Note: the PDK is modified. The flow below ran on IHP SG13G2 with a modified .lib file, in which the cells' delays, pin capacitances and power were randomly rescaled. The results are therefore not those of the original IHP SG13G2. The other PDK files (.lef, .gds, wire RC) are unchanged.

==> config.mk <==
export PLATFORM = ihp-sg13g2
export DESIGN_NAME = mux2x1_monitor
export DESIGN_NICKNAME = d
export VERILOG_FILES = /design/src/rtl/mux2x1_monitor.sv
export SDC_FILE = /design/constraint.sdc
export NUM_CORES = 1
export LEC_CHECK = 0
export BUFFER_PORTS_ARGS = -buffer_cell sg13g2_buf_2
export CORE_MARGIN = 24
export CORE_UTILIZATION = 45
export DETAILED_ROUTE_END_ITERATION = 16
export LIB_FILES = /design/modified/sg13g2_stdcell_typ_1p20V_25C.lib
export PLACE_DENSITY = 0.68
export SETUP_SLACK_MARGIN = 0.1
export SYNTH_ARGS = -nofsm -noshare
export SYNTH_HDL_FRONTEND = slang
export SYNTH_SLANG_ARGS = --single-unit
==> constraint.sdc <==
create_clock -name clk -period 11 [get_ports clk]
set_clock_uncertainty 0.1 [all_clocks]
set_input_delay 2.2 -clock clk [delete_from_list [all_inputs] [get_ports clk]]
set_output_delay 2.2 -clock clk [all_outputs]
set_load 0.1 [all_outputs]
==> src/rtl/mux2x1_monitor.sv <==
// -----------------------------------------------------------------------------
// mux2x1_monitor
//
// Passive protocol checker and functional-coverage collector for a registered
// 2:1 multiplexer. It taps the mux pins and predicts y one cycle ahead. It
// flags and counts mismatches, and records which {sel,i1,i0} combinations
// and which y transitions have been seen.
//
// Parameters
//   CNT_W        width of every counter (error, sample, per-bin)
//
// Ports
//   clk          clock shared with the mux
//   rst          asynchronous active-high reset, same net as the mux reset
//   i0, i1, sel  observed mux inputs (sel=0 selects i0, sel=1 selects i1)
//   y            observed registered mux output
//   err          sticky mismatch flag
//   err_pulse    one-cycle pulse after each mismatching edge
//   err_count    saturating mismatch count
//   sample_count saturating count of edges sampled with rst low
//   bin_hit      bit n set once {sel,i1,i0} == n has been sampled
//   bin_count    per-bin saturating counts, bin n at [n*CNT_W +: CNT_W]
//   y_rise_hit   a 0->1 transition of y has been observed
//   y_fall_hit   a 1->0 transition of y has been observed
//   cov_complete all bins hit and both y transitions seen (combinational)
// -----------------------------------------------------------------------------
module mux2x1_monitor #(
    parameter int CNT_W = 16
) (
    input  logic               clk,
    input  logic               rst,
    input  logic               i0,
    input  logic               i1,
    input  logic               sel,
    input  logic               y,
    output logic               err,
    output logic               err_pulse,
    output logic [CNT_W-1:0]   err_count,
    output logic [CNT_W-1:0]   sample_count,
    output logic [7:0]         bin_hit,
    output logic [8*CNT_W-1:0] bin_count,
    output logic               y_rise_hit,
    output logic               y_fall_hit,
    output logic               cov_complete
);

    // Increment that sticks at all-ones instead of wrapping.
    function automatic logic [CNT_W-1:0] sat_inc(input logic [CNT_W-1:0] v);
        return (&v) ? v : v + CNT_W'(1);
    endfunction

    logic       exp_y;
    logic       y_prev;
    logic       mux_now;
    logic       mismatch;
    logic [2:0] bin_idx;

    assign mux_now  = sel ? i1 : i0;
    // exp_y holds what the mux should have registered at the previous edge;
    // after reset it is 0, which also covers the reset-value check.
    assign mismatch = (y != exp_y);
    assign bin_idx  = {sel, i1, i0};

    // Prediction and transition history
    always_ff @(posedge clk or posedge rst) begin
        if (rst) begin
            exp_y  <= 1'b0;
            y_prev <= 1'b0;
        end else begin
            exp_y  <= mux_now;
            y_prev <= y;
        end
    end

    // Mismatch reporting
    always_ff @(posedge clk or posedge rst) begin
        if (rst) begin
            err       <= 1'b0;
            err_pulse <= 1'b0;
            err_count <= '0;
        end else begin
            err_pulse <= mismatch;
            if (mismatch) begin
                err       <= 1'b1;
                err_count <= sat_inc(err_count);
            end
        end
    end

    // Sample counter and y transition coverage
    always_ff @(posedge clk or posedge rst) begin
        if (rst) begin
            sample_count <= '0;
            y_rise_hit   <= 1'b0;
            y_fall_hit   <= 1'b0;
        end else begin
            sample_count <= sat_inc(sample_count);
            if (!y_prev && y) begin
                y_rise_hit <= 1'b1;
            end
            if (y_prev && !y) begin
                y_fall_hit <= 1'b1;
            end
        end
    end

    // Per-combination coverage bins
    for (genvar n = 0; n < 8; n++) begin : g_bin
        logic             hit_q;
        logic [CNT_W-1:0] cnt_q;

        always_ff @(posedge clk or posedge rst) begin
            if (rst) begin
                hit_q <= 1'b0;
                cnt_q <= '0;
            end else if (bin_idx == 3'(n)) begin
                hit_q <= 1'b1;
                cnt_q <= sat_inc(cnt_q);
            end
        end

        assign bin_hit[n]                   = hit_q;
        assign bin_count[n*CNT_W +: CNT_W]  = cnt_q;
    end

    assign cov_complete = (&bin_hit) & y_rise_hit & y_fall_hit;

endmodule

==> ihp-sg13g2_excerpts/config.mk <==
# Some lines of ihp-sg13g2/config.mk
# A value set with ?= is a default, which the design's own settings replace.
export DONT_USE_CELLS += \
sg13g2_lgcp_1 \
sg13g2_sighold \
sg13g2_slgcp_1 \
sg13g2_dfrbp_2
export CORE_MARGIN ?= 17.5
export PLACE_DENSITY ?= 0.65
export MIN_ROUTING_LAYER    ?= Metal2
export MAX_ROUTING_LAYER    ?= Metal5
==> ihp-sg13g2_excerpts/tech.lef <==
# Some lines of ihp-sg13g2/lef/sg13g2_tech.lef
LAYER Metal2
  TYPE ROUTING ;
  DIRECTION VERTICAL ;
  PITCH 0.48 ;
  WIDTH 0.20 ;
END Metal2
LAYER Metal3
  TYPE ROUTING ;
  DIRECTION HORIZONTAL ;
  PITCH 0.42 ;
  WIDTH 0.20 ;
END Metal3
LAYER Metal4
  TYPE ROUTING ;
  DIRECTION VERTICAL ;
  PITCH 0.48 ;
  WIDTH 0.20 ;
END Metal4
LAYER Metal5
  TYPE ROUTING ;
  DIRECTION HORIZONTAL ;
  PITCH 0.42 ;
  WIDTH 0.20 ;
END Metal5
# Some lines of ihp-sg13g2/lef/sg13g2_stdcell.lef
SITE CoreSite
  CLASS CORE ;
  SIZE 0.48 BY 3.78 ;
END CoreSite
==> ihp-sg13g2_excerpts/setRC.tcl <==
# Some lines of ihp-sg13g2/setRC.tcl
# Resistance in kohm and capacitance in pF, per um of wire. Final timing uses extracted values instead.
set_layer_rc -layer Metal2 -resistance 2.53519E-03 -capacitance 1.69121E-04
set_layer_rc -layer Metal3 -resistance 1.54329E-03 -capacitance 1.82832E-04
set_layer_rc -layer Metal4 -resistance 6.31424E-04 -capacitance 1.66454E-04
set_layer_rc -layer Metal5 -resistance 6.84051E-04 -capacitance 8.57431E-05
set_wire_rc -signal -resistance 2.07259E-03 -capacitance 1.73072E-04
set_wire_rc -clock -resistance 2.48603E-03 -capacitance 1.44812E-04
==> ihp-sg13g2_excerpts/modified/cells.lib <==
/* Modified .lib (not the original IHP SG13G2 values) */
/* An excerpt, not the whole library; the values are the modified ones that the flow read. It holds,
   for a selection of cell families, the type with the most instances after synthesis (run 1). Some
   cells of the worst setup path after layout (run 1) are included. Delay tables are given for some
   arcs of that path, cut to the rows and columns near its slews and loads. Where several tables fit
   an arc's edges, the slowest sets its delay; tables that set no delay on this path are left out.
   Further tables are examples, with their first few index points only. Other cells, attributes and
   tables are omitted. */
/* /design/modified/sg13g2_stdcell_typ_1p20V_25C.lib (modified) */
library (sg13g2_stdcell_typ_1p20V_25C) {
  delay_model : table_lookup;
  capacitive_load_unit (1,pf);
  leakage_power_unit : "1pW";
  time_unit : "1ns";
  voltage_unit : "1V";
  nom_voltage : 1.2;
  power_lut_template (POWER_7x7ds1) {
    variable_1 : input_transition_time;
    variable_2 : total_output_net_capacitance;
  }
  lu_table_template (TIMING_DELAY_7x7ds1) {
    variable_1 : input_net_transition;
    variable_2 : total_output_net_capacitance;
  }
  power_lut_template (passive_POWER_7x1ds1) {
    variable_1 : input_transition_time;
  }
  cell (sg13g2_a21oi_1) {
    area : 9.072;
    cell_leakage_power : 127.069;
    pin (Y) {
      direction : "output";
      function : "!((A1*A2)+B1)";
      timing () {
        related_pin : "A1";
        timing_sense : negative_unate;
        timing_type : combinational;
        cell_rise (TIMING_DELAY_7x7ds1) {
          index_1 ("0.0186, 0.0966, 0.174");
          index_2 ("0.001, 0.0234, 0.039");
          values ( \
            "0.0544158, 0.207295, 0.311734", \
            "0.0842714, 0.244948, 0.349878", \
            "0.100614, 0.276604, 0.38287" \
          );
        }
      }
      internal_power () {
        related_pin : "B1";
        rise_power (POWER_7x7ds1) {
          index_1 ("0.0186, 0.0966");
          index_2 ("0.001, 0.0234");
          values ( \
            "0.00112444, 0.00134879", \
            "0.00109463, 0.00122401" \
          );
        }
      }
    }
    pin (A1) {
      direction : "input";
      capacitance : 0.00328517;
      rise_capacitance : 0.00325465;
      fall_capacitance : 0.00331569;
    }
    pin (A2) {
      direction : "input";
      capacitance : 0.00332394;
      rise_capacitance : 0.00337444;
      fall_capacitance : 0.00327344;
    }
    pin (B1) {
      direction : "input";
      capacitance : 0.00313734;
      rise_capacitance : 0.00321419;
      fall_capacitance : 0.00306049;
    }
  }
  cell (sg13g2_and2_1) {
    area : 9.072;
    cell_leakage_power : 203.663;
    pin (X) {
      direction : "output";
      function : "(A*B)";
      timing () {
        related_pin : "A";
        timing_sense : positive_unate;
        timing_type : combinational;
        cell_rise (TIMING_DELAY_7x7ds1) {
          index_1 ("0.0186, 0.0966, 0.174");
          index_2 ("0.001, 0.0234, 0.039");
          values ( \
            "0.0775681, 0.158046, 0.209178", \
            "0.11523, 0.196847, 0.24789", \
            "0.139945, 0.222528, 0.273836" \
          );
        }
      }
    }
    pin (A) {
      direction : "input";
      capacitance : 0.00266969;
      rise_capacitance : 0.00267159;
      fall_capacitance : 0.00266778;
    }
    pin (B) {
      direction : "input";
      capacitance : 0.00266293;
      rise_capacitance : 0.00271897;
      fall_capacitance : 0.00260688;
    }
  }
  cell (sg13g2_buf_1) {
    area : 7.2576;
    cell_leakage_power : 141.206;
    pin (X) {
      direction : "output";
      function : "A";
      timing () {
        related_pin : "A";
        timing_sense : positive_unate;
        timing_type : combinational;
        cell_fall (TIMING_DELAY_7x7ds1) {
          index_1 ("0.0186, 0.0966, 0.174, 0.3294");
          index_2 ("0.0234, 0.039, 0.0648");
          values ( \
            "0.133785, 0.17704, 0.248208", \
            "0.176249, 0.219585, 0.290811", \
            "0.202695, 0.246167, 0.317583", \
            "0.24129, 0.284644, 0.356139" \
          );
        }
      }
    }
    pin (A) {
      direction : "input";
      capacitance : 0.00205968;
      rise_capacitance : 0.00208638;
      fall_capacitance : 0.00203299;
    }
  }
  cell (sg13g2_buf_2) {
    area : 9.072;
    pin (X) {
      direction : "output";
      function : "A";
      timing () {
        related_pin : "A";
        timing_sense : positive_unate;
        timing_type : combinational;
        cell_fall (TIMING_DELAY_7x7ds1) {
          index_1 ("0.0186, 0.0966, 0.174");
          index_2 ("0.001, 0.0468");
          values ( \
            "0.0756991, 0.151984", \
            "0.120688, 0.198585", \
            "0.150266, 0.230525" \
          );
        }
      }
    }
    pin (A) {
      direction : "input";
      capacitance : 0.00238353;
      rise_capacitance : 0.00242333;
      fall_capacitance : 0.00234372;
    }
  }
  cell (sg13g2_dfrbpq_1) {
    area : 48.9888;
    cell_leakage_power : 581.988;
    pin (Q) {
      direction : "output";
      function : "IQ";
      timing () {
        related_pin : "CLK";
        timing_sense : non_unate;
        timing_type : rising_edge;
        cell_rise (TIMING_DELAY_7x7ds1) {
          index_1 ("0.0186, 0.0966");
          index_2 ("0.001, 0.0234");
          values ( \
            "0.173506, 0.245927", \
            "0.21521, 0.288269" \
          );
        }
      }
    }
    pin (CLK) {
      direction : "input";
      capacitance : 0.00254811;
      rise_capacitance : 0.0027318;
      fall_capacitance : 0.00233379;
      internal_power () {
        rise_power (passive_POWER_7x1ds1) {
          index_1 ("0.0186, 0.0966");
          values ( \
            "0.00662808, 0.0063963" \
          );
        }
      }
    }
    pin (D) {
      direction : "input";
      capacitance : 0.00130605;
      rise_capacitance : 0.00129677;
      fall_capacitance : 0.00131534;
    }
    pin (RESET_B) {
      direction : "input";
      capacitance : 0.00467973;
      rise_capacitance : 0.00468886;
      fall_capacitance : 0.00467211;
    }
    ff (IQ,IQN) {
      clear : "RESET_B'";
      clocked_on : "CLK";
      next_state : "D";
    }
  }
  cell (sg13g2_inv_1) {
    area : 5.4432;
    cell_leakage_power : 55.4428;
    pin (Y) {
      direction : "output";
      function : "!(A)";
      timing () {
        related_pin : "A";
        timing_sense : negative_unate;
        timing_type : combinational;
        cell_rise (TIMING_DELAY_7x7ds1) {
          index_1 ("0.0186, 0.0966, 0.174");
          index_2 ("0.001, 0.0234");
          values ( \
            "0.0236494, 0.0976314", \
            "0.0458084, 0.146486", \
            "0.0568782, 0.185185" \
          );
        }
      }
    }
    pin (A) {
      direction : "input";
      capacitance : 0.00346961;
      rise_capacitance : 0.00353223;
      fall_capacitance : 0.00340701;
    }
  }
  cell (sg13g2_mux2_1) {
    area : 18.144;
    cell_leakage_power : 327.631;
    pin (X) {
      direction : "output";
      function : "(!S*A0)+(S*A1)";
      timing () {
        related_pin : "S";
        timing_sense : negative_unate;
        timing_type : combinational;
        when : "(A0 * !A1)";
        cell_fall (TIMING_DELAY_7x7ds1) {
          index_1 ("0.174, 0.3294, 0.6408");
          index_2 ("0.001, 0.0234");
          values ( \
            "0.245448, 0.329124", \
            "0.284203, 0.367999", \
            "0.34089, 0.424716" \
          );
        }
      }
    }
    pin (A0) {
      direction : "input";
      capacitance : 0.00339227;
      rise_capacitance : 0.00344407;
      fall_capacitance : 0.00334046;
    }
    pin (A1) {
      direction : "input";
      capacitance : 0.00351922;
      rise_capacitance : 0.00357082;
      fall_capacitance : 0.00346763;
    }
    pin (S) {
      direction : "input";
      capacitance : 0.00616138;
      rise_capacitance : 0.00621784;
      fall_capacitance : 0.00610492;
    }
  }
  cell (sg13g2_nand2_1) {
    area : 7.2576;
    cell_leakage_power : 101.557;
    pin (Y) {
      direction : "output";
      function : "!(A*B)";
    }
    pin (A) {
      direction : "input";
      capacitance : 0.00320338;
      rise_capacitance : 0.00324968;
      fall_capacitance : 0.00315708;
    }
    pin (B) {
      direction : "input";
      capacitance : 0.00330571;
      rise_capacitance : 0.00343659;
      fall_capacitance : 0.00317482;
    }
  }
  cell (sg13g2_nand3_1) {
    area : 9.072;
    pin (Y) {
      direction : "output";
      function : "!(A*B*C)";
      timing () {
        related_pin : "B";
        timing_sense : negative_unate;
        timing_type : combinational;
        cell_fall (TIMING_DELAY_7x7ds1) {
          index_1 ("0.3294, 0.6408, 1.263");
          index_2 ("0.001, 0.0234");
          values ( \
            "0.186486, 0.481302", \
            "0.23643, 0.617275", \
            "0.308615, 0.820201" \
          );
        }
      }
    }
    pin (A) {
      direction : "input";
      capacitance : 0.00319654;
      rise_capacitance : 0.00323647;
      fall_capacitance : 0.00315662;
    }
    pin (B) {
      direction : "input";
      capacitance : 0.00334053;
      rise_capacitance : 0.00345755;
      fall_capacitance : 0.00322352;
    }
    pin (C) {
      direction : "input";
      capacitance : 0.00330688;
      rise_capacitance : 0.00344128;
      fall_capacitance : 0.00317248;
    }
  }
  cell (sg13g2_nor2_1) {
    area : 7.2576;
    cell_leakage_power : 94.5328;
    pin (Y) {
      direction : "output";
      function : "!(A+B)";
    }
    pin (A) {
      direction : "input";
      capacitance : 0.00410492;
      rise_capacitance : 0.00406644;
      fall_capacitance : 0.00414339;
    }
    pin (B) {
      direction : "input";
      capacitance : 0.00394073;
      rise_capacitance : 0.00404024;
      fall_capacitance : 0.00384121;
    }
  }
  cell (sg13g2_nor3_1) {
    area : 9.072;
    pin (Y) {
      direction : "output";
      function : "!(A+B+C)";
      timing () {
        related_pin : "C";
        timing_sense : negative_unate;
        timing_type : combinational;
        cell_rise (TIMING_DELAY_7x7ds1) {
          index_1 ("0.0186, 0.0966, 0.174, 0.3294");
          index_2 ("0.001, 0.0234");
          values ( \
            "0.0780574, 0.363382", \
            "0.113498, 0.405154", \
            "0.136885, 0.448219", \
            "0.169591, 0.533155" \
          );
        }
      }
    }
    pin (A) {
      direction : "input";
      capacitance : 0.00406482;
      rise_capacitance : 0.00400968;
      fall_capacitance : 0.00411996;
    }
    pin (B) {
      direction : "input";
      capacitance : 0.00408005;
      rise_capacitance : 0.00406708;
      fall_capacitance : 0.00409304;
    }
    pin (C) {
      direction : "input";
      capacitance : 0.00391333;
      rise_capacitance : 0.00401784;
      fall_capacitance : 0.00380881;
    }
  }
  cell (sg13g2_nor3_2) {
    area : 16.3296;
    pin (Y) {
      direction : "output";
      function : "!(A+B+C)";
      timing () {
        related_pin : "A";
        timing_sense : negative_unate;
        timing_type : combinational;
        cell_rise (TIMING_DELAY_7x7ds1) {
          index_1 ("0.0966, 0.174, 0.3294, 0.6408");
          index_2 ("0.001, 0.0468");
          values ( \
            "0.134744, 0.428657", \
            "0.15588, 0.459523", \
            "0.182517, 0.51518", \
            "0.211757, 0.608004" \
          );
        }
      }
    }
    pin (A) {
      direction : "input";
      capacitance : 0.00777558;
      rise_capacitance : 0.00768678;
      fall_capacitance : 0.00786438;
    }
    pin (B) {
      direction : "input";
      capacitance : 0.00776493;
      rise_capacitance : 0.0077627;
      fall_capacitance : 0.00776714;
    }
    pin (C) {
      direction : "input";
      capacitance : 0.007522;
      rise_capacitance : 0.00775325;
      fall_capacitance : 0.00729073;
    }
  }
  cell (sg13g2_o21ai_1) {
    area : 9.072;
    cell_leakage_power : 150.702;
    pin (Y) {
      direction : "output";
      function : "!((A1+A2)*B1)";
      timing () {
        related_pin : "A1";
        timing_sense : negative_unate;
        timing_type : combinational;
        cell_rise (TIMING_DELAY_7x7ds1) {
          index_1 ("0.0186, 0.0966, 0.174");
          index_2 ("0.001, 0.0234");
          values ( \
            "0.078873, 0.26388", \
            "0.112511, 0.302118", \
            "0.134383, 0.334843" \
          );
        }
      }
    }
    pin (A1) {
      direction : "input";
      capacitance : 0.00407958;
      rise_capacitance : 0.00419166;
      fall_capacitance : 0.00396749;
    }
    pin (A2) {
      direction : "input";
      capacitance : 0.00404213;
      rise_capacitance : 0.00426832;
      fall_capacitance : 0.00381593;
    }
    pin (B1) {
      direction : "input";
      capacitance : 0.00388365;
      rise_capacitance : 0.00399254;
      fall_capacitance : 0.00377476;
    }
  }
  cell (sg13g2_or2_1) {
    area : 9.072;
    cell_leakage_power : 195.321;
    pin (X) {
      direction : "output";
      function : "(A+B)";
      timing () {
        related_pin : "A";
        timing_sense : positive_unate;
        timing_type : combinational;
        cell_rise (TIMING_DELAY_7x7ds1) {
          index_1 ("0.0186, 0.0966, 0.174");
          index_2 ("0.001, 0.0234");
          values ( \
            "0.0738404, 0.160267", \
            "0.122525, 0.209637", \
            "0.153921, 0.242172" \
          );
        }
      }
    }
    pin (A) {
      direction : "input";
      capacitance : 0.00281437;
      rise_capacitance : 0.0028036;
      fall_capacitance : 0.00282514;
    }
    pin (B) {
      direction : "input";
      capacitance : 0.00261872;
      rise_capacitance : 0.00267781;
      fall_capacitance : 0.00255961;
    }
  }
  cell (sg13g2_xnor2_1) {
    area : 14.5152;
    cell_leakage_power : 177.238;
    pin (Y) {
      direction : "output";
      function : "!(A^B)";
      timing () {
        related_pin : "A";
        timing_sense : non_unate;
        timing_type : combinational;
        cell_rise (TIMING_DELAY_7x7ds1) {
          index_1 ("0.0186, 0.0966");
          index_2 ("0.001, 0.0234");
          values ( \
            "0.0669072, 0.22929", \
            "0.100783, 0.268857" \
          );
        }
      }
      internal_power () {
        related_pin : "B";
        rise_power (POWER_7x7ds1) {
          index_1 ("0.0186, 0.0966");
          index_2 ("0.001, 0.0234, 0.039");
          values ( \
            "0.00548872, 0.0054659, 0.00534138", \
            "0.00525605, 0.00536483, 0.0053384" \
          );
        }
      }
    }
    pin (A) {
      direction : "input";
      capacitance : 0.00758942;
      rise_capacitance : 0.00763422;
      fall_capacitance : 0.00754461;
    }
    pin (B) {
      direction : "input";
      capacitance : 0.00686922;
      rise_capacitance : 0.00689797;
      fall_capacitance : 0.00684046;
    }
  }
}
(results with the modified .lib)
# Cells and area after synthesis (run 1), for the excerpt's cell types
# synth_cells_by_type
cell,n,area_um2
dfrbpq_1,174,8524.1
a21oi_1,70,635.0
nand2_1,63,457.2
nor2_1,53,384.7
buf_1,51,370.1
xnor2_1,42,609.6
nand3_1,42,381.0
inv_1,39,212.3
nor3_1,32,290.3
and2_1,30,272.2
mux2_1,29,526.2
o21ai_1,25,226.8
or2_1,13,117.9
buf_2,4,36.3
nor3_2,3,49.0
types not in the excerpt (18),176,2160.8
all cells,846,15253.5

# Cell delays on the worst setup path of the routed design (run 1)
# With extracted wires. A load is pins plus wire; the timer also models wire resistance, so a delay can differ from the table's value at that load.
# layout_launch
kind,in2reg
input_arrival_ns,2.2000
# layout_arcs
cell,arc,edges,input_wire_delay_ns,in_slew_ns,fanout,output_load_pF,cell_delay_ns
buf_2,A->X,fall->fall,0.0002,0.0004,3,0.0126,0.0844
buf_1,A->X,fall->fall,0.0002,0.0384,8,0.0385,0.1858
buf_1,A->X,fall->fall,0.0007,0.1542,8,0.0494,0.2674
nor3_2,A->Y,fall->rise,0.0003,0.1956,7,0.0342,0.3820
nand3_1,B->Y,rise->fall,0.0010,0.3548,3,0.0109,0.3246
buf_1,A->X,fall->fall,0.0001,0.2399,7,0.0375,0.2578
nor3_1,C->Y,fall->rise,0.0006,0.1521,2,0.0153,0.3254
mux2_1,S->X,rise->fall,0.0003,0.3419,1,0.0036,0.2964
# layout_path_end
arrival_ns,4.3271
t_required_ns,11.2204
slack_ns,6.8933

(results with the modified .lib)
==> impl_metrics.env, run 1 <==
export IMPL_dr_pass1_iters=4
export IMPL_vias=6604
export IMPL_slowest_delay_ns=0.38
export IMPL_worstPathCellList="buf_2 > buf_1 > buf_1 > nor3_2 > nand3_1 > buf_1 > nor3_1 > mux2_1"
export IMPL_grt_ovfl_total=0
export IMPL_n_tap_cell=0
export IMPL_final_net_count=1059
export IMPL_grt_start_max_net_pins=17
export IMPL_hp_start="y_prev"
export IMPL_dp_slack_ns=6.45
export IMPL_clk_latency_ns=0.46
export IMPL_violations="fanout limit"
export IMPL_die_x_um=232
export IMPL_yosysSeqAreaShare_pct=55.9
export IMPL_cts_sink_count=174
export IMPL_drc=0
export IMPL_setup_violations_final=0
export IMPL_final_common_cell="buf_2"
export IMPL_rows=48
export IMPL_p_leak_nw=1100
export IMPL_reg2reg_from="g_bin[3].cnt_q[3]"
export IMPL_cts_path_max_buffers=3
export IMPL_initial_core_util_pct=45.7
export IMPL_crit_required_ns=11.22
export IMPL_cp_max_fo=8
export IMPL_synth_main_ff_cell="dfrbpq_1"
export IMPL_die_y_um=232
export IMPL_grt_pass1_wl_mm=46.5
export IMPL_fin_area_um2=18300
export IMPL_holdWs_ns=0.231
export IMPL_numCtsBuffers=49
export IMPL_cts_htree_levels=5
export IMPL_vdd_ir_drop_max_v=0.00187
export IMPL_slew_headroom_pct=71.0
export IMPL_final_period_utilization_pct=37.3
export IMPL_fin_setup_tns_ns=0
export IMPL_finalHoldViolCount=0
export IMPL_layout_setup_ws_ns=6.89
export IMPL_die_area_um2=53900
export IMPL_drv_fanout=1
export IMPL_gr_usage_all_layers_pct=7.35
export IMPL_cp_start_kind="input port"
export IMPL_wl_per_cell_um=28.4
export IMPL_fmaxAchievable_ghz=0.244
export IMPL_outcome="complete, but fails checks"
export IMPL_drt_initial_drc_count=275
export IMPL_syn_to_final_growth_pct=19.9
export IMPL_wirelength_mm=30.2
export IMPL_power_density_nw_per_um2=86.6
export IMPL_rsz0062_at_grt="false"
export IMPL_dp_hpwl_mm=23.2
export IMPL_via_per_inst=6.20
export IMPL_cts_root_buf="buf_8"
export IMPL_gp_congestion=0.554
export IMPL_cp_end_kind="flip-flop"
export IMPL_finalPower_mw=1.58
export IMPL_post_dp_cell_area_um2=16700
export IMPL_avgSynthCellArea_um2=18.0
export IMPL_worstPathArrival_ns=4.33
export IMPL_min_period_ns=4.11
export IMPL_criticalPathCategory="in2reg"
export IMPL_startpoint="i1"
export IMPL_synth_cells=846
export IMPL_path_clk_slew_ns=0.03
export IMPL_slew_violations=0
export IMPL_core_um2=33400
export IMPL_synth_seq_cells=174
export IMPL_top_level_ports=179
export IMPL_portBuffers=178
export IMPL_postRouteAntennaNets=0
export IMPL_cp_common_cell="buf_1"
export IMPL_drv_cap=0
export IMPL_slowest_stage="nor3_2"
export IMPL_antenna_found_initial=0
export IMPL_ctsHoldBuffers=0
export IMPL_cts_tree="done"
export IMPL_antenna_cells=0
export IMPL_drive_gt1_share_pct=23.7
export IMPL_syn_nets=852
export IMPL_ys_warn_count=1
export IMPL_synth_distinct_cells=33
export IMPL_worst_pin_slew_ns=0.727
export IMPL_syn_area_um2=15300
export IMPL_grt_pass1_vias=6765
export IMPL_post_cts_resized=0
export IMPL_cts_setup_buffers=0
export IMPL_hp_class="reg2reg"
export IMPL_final_cell_mix="buf_2 (192), dfrbpq_1 (174), a21oi_1 (70), nand2_1 (63), nor2_1 (53)"
registers in the layout (all words and copies together), names as in the netlist:
name          count
g_bin.cnt_q     128
err_count        16
sample_count     16
g_bin.hit_q       8
err               1
err_pulse         1
exp_y             1
y_fall_hit        1
y_prev            1
y_rise_hit        1
stage by stage:
step,instances,util (%)
after detailed placement,1002,50.0
after global routing,1065,54.8
after CTS,1065,54.8
after global placement,1002,50.0
final,1065,54.8
after floorplan,846,-
cells in the mapped netlist, types with 18 or more instances:
cell type / n / area (µm²)
o21ai_1: 25 / 227
dfrbpq_1: 174 / 8520
nand2_1: 63 / 457
xor2_1: 19 / 276
a21oi_1: 70 / 635
nor2_1: 53 / 385
nand4_1: 45 / 490
inv_1: 39 / 212
buf_1: 51 / 370
nor3_1: 32 / 290
and2_1: 30 / 272
nand3_1: 42 / 381
nand2b_1: 18 / 163
mux2_1: 29 / 526
xnor2_1: 42 / 610
logic make-up (layout without fill, tap and decap cells):
logic type             count (synthesis)  in the layout  share of synthesized area [%]
buffers and inverters                 98            317                           4.50
multiplexers                          30             30                           3.58
flip-flops                           174            174                           55.9
AND/OR/NAND/NOR                      375            375                           23.5
AO/OA/AOI/OAI                        108            108                           6.70
XOR/XNOR                              61             61                           5.80
cell type report:
cell class	instances	area [µm²]
fillers	1820	15100
inverters	39	212
multi-input cells	574	6040
repair buffers	215	1880
clock buffers	63	1630
flip-flops and latches	174	8520
worst paths after layout:
kind / end / slack [ns] / cells after the start
min in group asynchronous: g_bin[1].cnt_q[13] / 2.04 / 2
worst min-delay path: y_rise_hit / 0.23 / 1
worst min register to register: y_rise_hit / 0.23 / 1
worst max-delay path: g_bin[0].cnt_q[14] / 6.89 / 8
worst max register to register: g_bin[3].cnt_q[12] / 8.75 / 4
max in group asynchronous: err_count[2] / 7.16 / 7
layer usage:
metal	wire length [µm]	track usage (%)
Metal5	15	0
Metal4	512	0
Metal3	13700	11.8
Metal2	16000	18.3
where the power goes:
group | internal [mW] | switching, mW
clock network | 0.265 | 0.193
registers | 0.580 | 0.0811
logic | 0.0561 | 0.407
critical path, delay by kind of cell:
kind / cells / cell delay [ns]
simple gates: 3 / 1.03
mux: 1 / 0.30
buf+inv: 4 / 0.80
Note: power is estimated with default switching activity, not from simulation.
==> run 2, diff against run 1 <==
Settings changed: PLACE_DENSITY 0.68 to 0.71.
Clock period 11 ns to 3.6 ns, I/O delays scaled along.
(results with the modified .lib)
==> run 2 against run 1 <==
Effect of this change: the run still ends with fanout limit unresolved; die area is the same; non-clock buffer count grew 5; count of clock-buffer cells in the layout is the same; combinational power grew to 3.1 times the previous value; final area grew 0.21%; critical path depth shrank 2; first-iteration DRC count grew 44%; critical path type unchanged; largest power group unchanged.
==> impl_metrics.env, run 2 (same netlist as run 1, synthesis figures left out) <==
export IMPL_final_period_utilization_pct=66.3
export IMPL_drv_fanout=1
export IMPL_rsz0062_at_grt="false"
export IMPL_slowest_stage="nand4_1"
export IMPL_min_period_ns=2.39
export IMPL_gr_usage_all_layers_pct=7.45
export IMPL_core_um2=33400
export IMPL_final_common_cell="buf_2"
export IMPL_clk_latency_ns=0.46
export IMPL_final_cell_mix="buf_2 (192), dfrbpq_1 (174), a21oi_1 (70), nand2_1 (63), nor2_1 (53)"
export IMPL_slew_violations=0
export IMPL_drc=0
export IMPL_outcome="complete, but fails checks"
export IMPL_portBuffers=178
export IMPL_worst_pin_slew_ns=0.709
export IMPL_top_level_ports=179
export IMPL_setup_violations_final=0
export IMPL_antenna_found_initial=0
export IMPL_critPathBufInv=2
export IMPL_antenna_cells=0
export IMPL_die_x_um=232
export IMPL_worstPathArrival_ns=2.61
export IMPL_gp_congestion=0.553
export IMPL_cp_start_kind="input port"
export IMPL_n_tap_cell=0
export IMPL_cts_tree="done"
export IMPL_fillers=1827
export IMPL_hp_class="reg2reg"
export IMPL_slew_headroom_pct=71.7
export IMPL_grt_start_max_net_pins=17
export IMPL_cp_top_family="simple AND/OR/NAND/NOR gates"
export IMPL_initial_core_util_pct=45.7
export IMPL_drt_initial_drc_count=395
export IMPL_path_clk_slew_ns=0.03
export IMPL_dr_pass1_iters=5
export IMPL_post_cts_resized=0
export IMPL_die_y_um=232
export IMPL_top_register="g_bin.cnt_q"
export IMPL_worstPathCellList="buf_2 > buf_1 > and3_1 > nand4_1 > nor3_1 > mux2_1"
export IMPL_cts_path_max_buffers=3
export IMPL_layout_setup_ws_ns=1.21
export IMPL_numCtsBuffers=49
export IMPL_drv_cap=0
export IMPL_dp_slack_ns=0.769
export IMPL_cts_sink_count=174
export IMPL_top_regs="g_bin.cnt_q (128), err_count (16), sample_count (16)"
export IMPL_via_per_inst=6.21
export IMPL_violations="fanout limit"
export IMPL_grt_ovfl_total=0
export IMPL_wirelength_mm=30.4
export IMPL_grt_pass1_vias=6722
export IMPL_ctsHoldBuffers=0
export IMPL_cts_setup_buffers=0
export IMPL_finalHoldViolCount=0
export IMPL_vdd_ir_drop_max_v=0.00421
export IMPL_crit_required_ns=3.83
export IMPL_slowest_delay_ns=0.48
export IMPL_postRouteAntennaNets=0
export IMPL_final_core_util_pct=55.0
export IMPL_criticalPathCategory="in2reg"
export IMPL_finalPower_mw=4.84
export IMPL_wl_per_cell_um=28.4
export IMPL_syn_to_final_growth_pct=20.2
export IMPL_drive_gt1_share_pct=23.6
export IMPL_dp_hpwl_mm=23.6
export IMPL_fmaxAchievable_ghz=0.419
export IMPL_cp_end_kind="flip-flop"
export IMPL_power_density_nw_per_um2=264
export IMPL_final_net_count=1064
export IMPL_cts_htree_levels=5
export IMPL_die_area_um2=53900
export IMPL_fin_setup_tns_ns=0
export IMPL_vias=6650
export IMPL_p_leak_nw=1090
export IMPL_largest_register_ffs=128
export IMPL_rows=48
export IMPL_cp_max_fo=8
export IMPL_cts_root_buf="buf_8"
export IMPL_grt_pass1_wl_mm=47.1
[run 2: cell types whose count changed in the layout (fill, tap and decap cells not counted)]
cell / previous run / this run
inv_2: 0 / 1
buf_1: 37 / 42
inv_1: 39 / 38
[run 2: final cells by class]
class / count / area (µm²) / share of cell area (%)
sequential: 174 / 8520 / 46.5
multi-input combinational: 574 / 6040 / 33.0
timing repair buffer: 220 / 1920 / 10.5
clock buffer: 63 / 1630 / 8.90
inverter: 39 / 214 / 1.17
[run 2: power breakdown]
part / internal (mW) / total (mW) / switching (mW)
clock: 0.808 / 1.40 / 0.593
sequential: 1.77 / 2.01 / 0.238
combinational: 0.172 / 1.42 / 1.25
[run 2: per-layer routing]
| layer | GRT usage, % | vias up | wire length, µm |
|---|---|---|---|
| Metal5 | 0 | - | 0 |
| Metal4 | 0.145 | 0 | 684 |
| Metal3 | 11.9 | 105 | 13600 |
| Metal2 | 18.4 | 3044 | 16100 |
| Metal1 | - | 3501 | - |
[run 2: worst paths after layout]
kind	cells after the start	slack, ns	from	end
max	6	1.21	i0	g_bin[7].cnt_q[14]
min	1	0.22	y_prev	y_rise_hit
max reg2reg	4	1.32	g_bin[4].cnt_q[0]	g_bin[4].cnt_q[11]
min reg2reg	1	0.22	y_prev	y_rise_hit
max in group asynchronous	5	1.98	rst	g_bin[3].cnt_q[5]
min in group asynchronous	2	0.45	rst	g_bin[7].cnt_q[4]
[run 2: metrics by stage]
step,hold slack (ns),instances,cell area [µm²]
floorplan,0.187,846,15300
finish,0.215,1070,18300
CTS,0.228,1070,18300
global placement,0.220,1007,16700
detailed placement,0.207,1007,16700
global route,0.260,1070,18300
[run 2: worst reg2reg max path, delay by kind of cell, from the launching register on]
| kind | cells | stage delay [ns] |
|---|---|---|
| AND/OR/NAND/NOR | 3 | 1.51 |
| flip-flops | 1 | 0.28 |
| multiplexers | 1 | 0.26 |
==> run 3, diff against run 2 <==
Settings changed: PLACE_DENSITY 0.71 to 0.68.
Clock period 3.6 ns to 2.2 ns, I/O delays scaled along.
(results with the modified .lib)
==> run 3 against run 2 <==
Effect of this change: the run still ends with fanout limit unresolved; clock power rose by 64%; count of clock-buffer cells in the layout grew 2; worst setup slack got worse by 0.98 ns; critical path depth up 2; global-route usage up 0.092 points; critical path type unchanged; critical endpoint is now err_count[13]; largest cell class unchanged.
==> impl_metrics.env, run 3 (same netlist as run 1, synthesis figures left out) <==
export IMPL_outcome="complete, but fails checks"
export IMPL_violations="fanout limit"
export IMPL_slew_violations=0
export IMPL_routed_wl_metal4_um=301
export IMPL_holdWs_ns=0.207
export IMPL_reg2reg_from="g_bin[1].cnt_q[1]"
export IMPL_fin_setup_tns_ns=0
export IMPL_cts_htree_levels=5
export IMPL_worstPathArrival_ns=2.18
export IMPL_top_register="g_bin.cnt_q"
export IMPL_crit_required_ns=2.42
export IMPL_drv_fanout=1
export IMPL_drv_cap=0
export IMPL_vias=6670
export IMPL_cts_tree="done"
export IMPL_dr_pass1_iters=4
export IMPL_die_area_um2=53900
export IMPL_hp_class="reg2reg"
export IMPL_final_common_cell="buf_2"
export IMPL_via_per_inst=5.95
export IMPL_wl_per_cell_um=27.3
export IMPL_drt_initial_drc_count=320
export IMPL_initial_core_util_pct=45.7
export IMPL_syn_to_final_growth_pct=24.0
export IMPL_cp_common_cell="buf_2"
export IMPL_grt_start_max_net_pins=17
export IMPL_stdcell_count=1121
export IMPL_dp_hpwl_mm=23.9
export IMPL_reg2reg_to="g_bin[1].cnt_q[12]"
export IMPL_clk_latency_ns=0.46
export IMPL_min_period_ns=1.96
export IMPL_grt_pass1_vias=6951
export IMPL_dp_slack_ns=-0.0438
export IMPL_reg2regPathDepth=5
export IMPL_pwr_share_comb_pct=29.6
export IMPL_vdd_ir_drop_max_v=0.00918
export IMPL_clock_power_share_pct=28.8
export IMPL_reg2reg_setup_slack_ns=0.30
export IMPL_path_clk_slew_ns=0.03
export IMPL_layout_setup_ws_ns=0.236
export IMPL_cp_start_kind="input port"
export IMPL_slowest_stage="dlygate4sd3_1"
export IMPL_critPathBufInv=4
export IMPL_p_leak_nw=1070
export IMPL_hold_depth=1
export IMPL_cp_max_fo=8
export IMPL_final_cell_mix="buf_2 (194), dfrbpq_1 (126), buf_1 (88), a21oi_1 (70), nand2_1 (62)"
export IMPL_seqPwrFrac_pct=41.6
export IMPL_slew_headroom_pct=80.3
export IMPL_finalHoldViolCount=0
export IMPL_largest_register_ffs=128
export IMPL_antenna_found_initial=0
export IMPL_wl_metal3_mm=13.9
export IMPL_setup_violations_final=0
export IMPL_cp_end_kind="flip-flop"
export IMPL_p_int_mw=4.54
export IMPL_wirelength_mm=30.6
export IMPL_gp_congestion=0.549
export IMPL_rows=48
export IMPL_n_tap_cell=0
export IMPL_gr_usage_all_layers_pct=7.54
export IMPL_numCtsBuffers=49
export IMPL_cts_sink_count=174
export IMPL_drive_gt1_share_pct=27.9
export IMPL_drc=0
export IMPL_die_y_um=232
export IMPL_fmaxAchievable_ghz=0.509
export IMPL_power_density_nw_per_um2=421
export IMPL_top_level_ports=179
export IMPL_numPlacedInstances=1050
export IMPL_final_period_utilization_pct=89.3
export IMPL_cp_top_family="buffers and inverters"
export IMPL_power_switching_mw=3.42
export IMPL_grt_pass1_wl_mm=48.0
export IMPL_core_um2=33400
export IMPL_antenna_cells=0
export IMPL_grt_ovfl_total=0
export IMPL_portBuffers=178
export IMPL_die_x_um=232
export IMPL_rsz0062_at_grt="true"
export IMPL_finalPower_mw=7.97
export IMPL_whs_endpoint="y_rise_hit"
export IMPL_hp_start="y_prev"
export IMPL_final_net_count=1113
export IMPL_wl_metal2_mm=16.4
export IMPL_criticalPathCategory="in2reg"
export IMPL_switching_share_pct=43.0
export IMPL_top_regs="g_bin.cnt_q (128), err_count (16), sample_count (16)"
export IMPL_cts_path_max_buffers=3
export IMPL_worst_pin_slew_ns=0.493
export IMPL_slowest_delay_ns=0.47
export IMPL_postRouteAntennaNets=0
export IMPL_worstPathCellList="dlygate4sd3_1 > buf_2 > xnor2_1 > inv_1 > nand3_1 > buf_2 > nor3_1 > mux2_1"
export IMPL_cts_root_buf="buf_8"
-- run 3: cell count changes in the layout (fill, tap and decap cells not counted), moves of 4 or more --
cell and change:
dfrbpq_1 -48, dfrbpq_2 +48, buf_1 +46, nor4_1 -4, nor4_2 +4
-- run 3: layer usage --
metal   GRT usage [%]  part of all wire, %
Metal4              0                 0.98
Metal2           18.3                   53
Metal5              0                    0
Metal3           12.4                   46
-- run 3: power groups by stage --
stage                     Combinational (mW)  Sequential, mW  Clock, mW
after floorplan                        0.449            4.79          0
final                                   2.35            3.32       2.30
after detailed placement                2.37            3.34          0
after CTS                               2.38            3.31       2.34
after global placement                  2.35            3.33          0
after global routing                    2.48            3.38       2.48
-- run 3: worst max-delay path by stage --
stage                                  from                  to  cells past startpoint
after floorplan           g_bin[1].cnt_q[1]  g_bin[1].cnt_q[14]                      5
after global placement                   i0   g_bin[3].cnt_q[8]                      6
after detailed placement                 i0   g_bin[3].cnt_q[8]                      6
after CTS                    g_bin[6].hit_q        cov_complete                      3
after global routing         g_bin[7].hit_q        cov_complete                      3
final                                     y       err_count[13]                      8
-- run 3: worst reg2reg max path, stage delays in order (launching register included) --
cell and delay, ns:
dfrbpq_2 0.25, nand4_1 0.43, nor3_2 0.26, buf_1 0.26, nand4_1 0.31, xnor2_1 0.17
-- run 3: final cells by class --
cell class                 instances  area (µm²)
clock buffer                      65        1650
sequential                       174        8610
inverter                          39         218
multi-input combinational        574        6110
timing repair buffer             269        2320
fill                            1787       14400
-- run 3: repair_timing --
item                                    in CTS  in global routing
setup buffers                                0                  5
hold buffers                                 1                  0
endpoints found under the hold margin        1                  0
gates cloned                                 0                  0
endpoints found under the setup margin       1                  6
pin swaps                                    2                  3
resized for setup                            2                 10
-- run 3: metrics by stage --
step           instance area, µm²  utilization, %
3_3_place_gp                17200            51.4
5_1_grt                     18900            56.7
6_report                    18900            56.7
3_5_place_dp                17200            51.4
4_1_cts                     18800            56.5
2_1_floorplan               15400               -
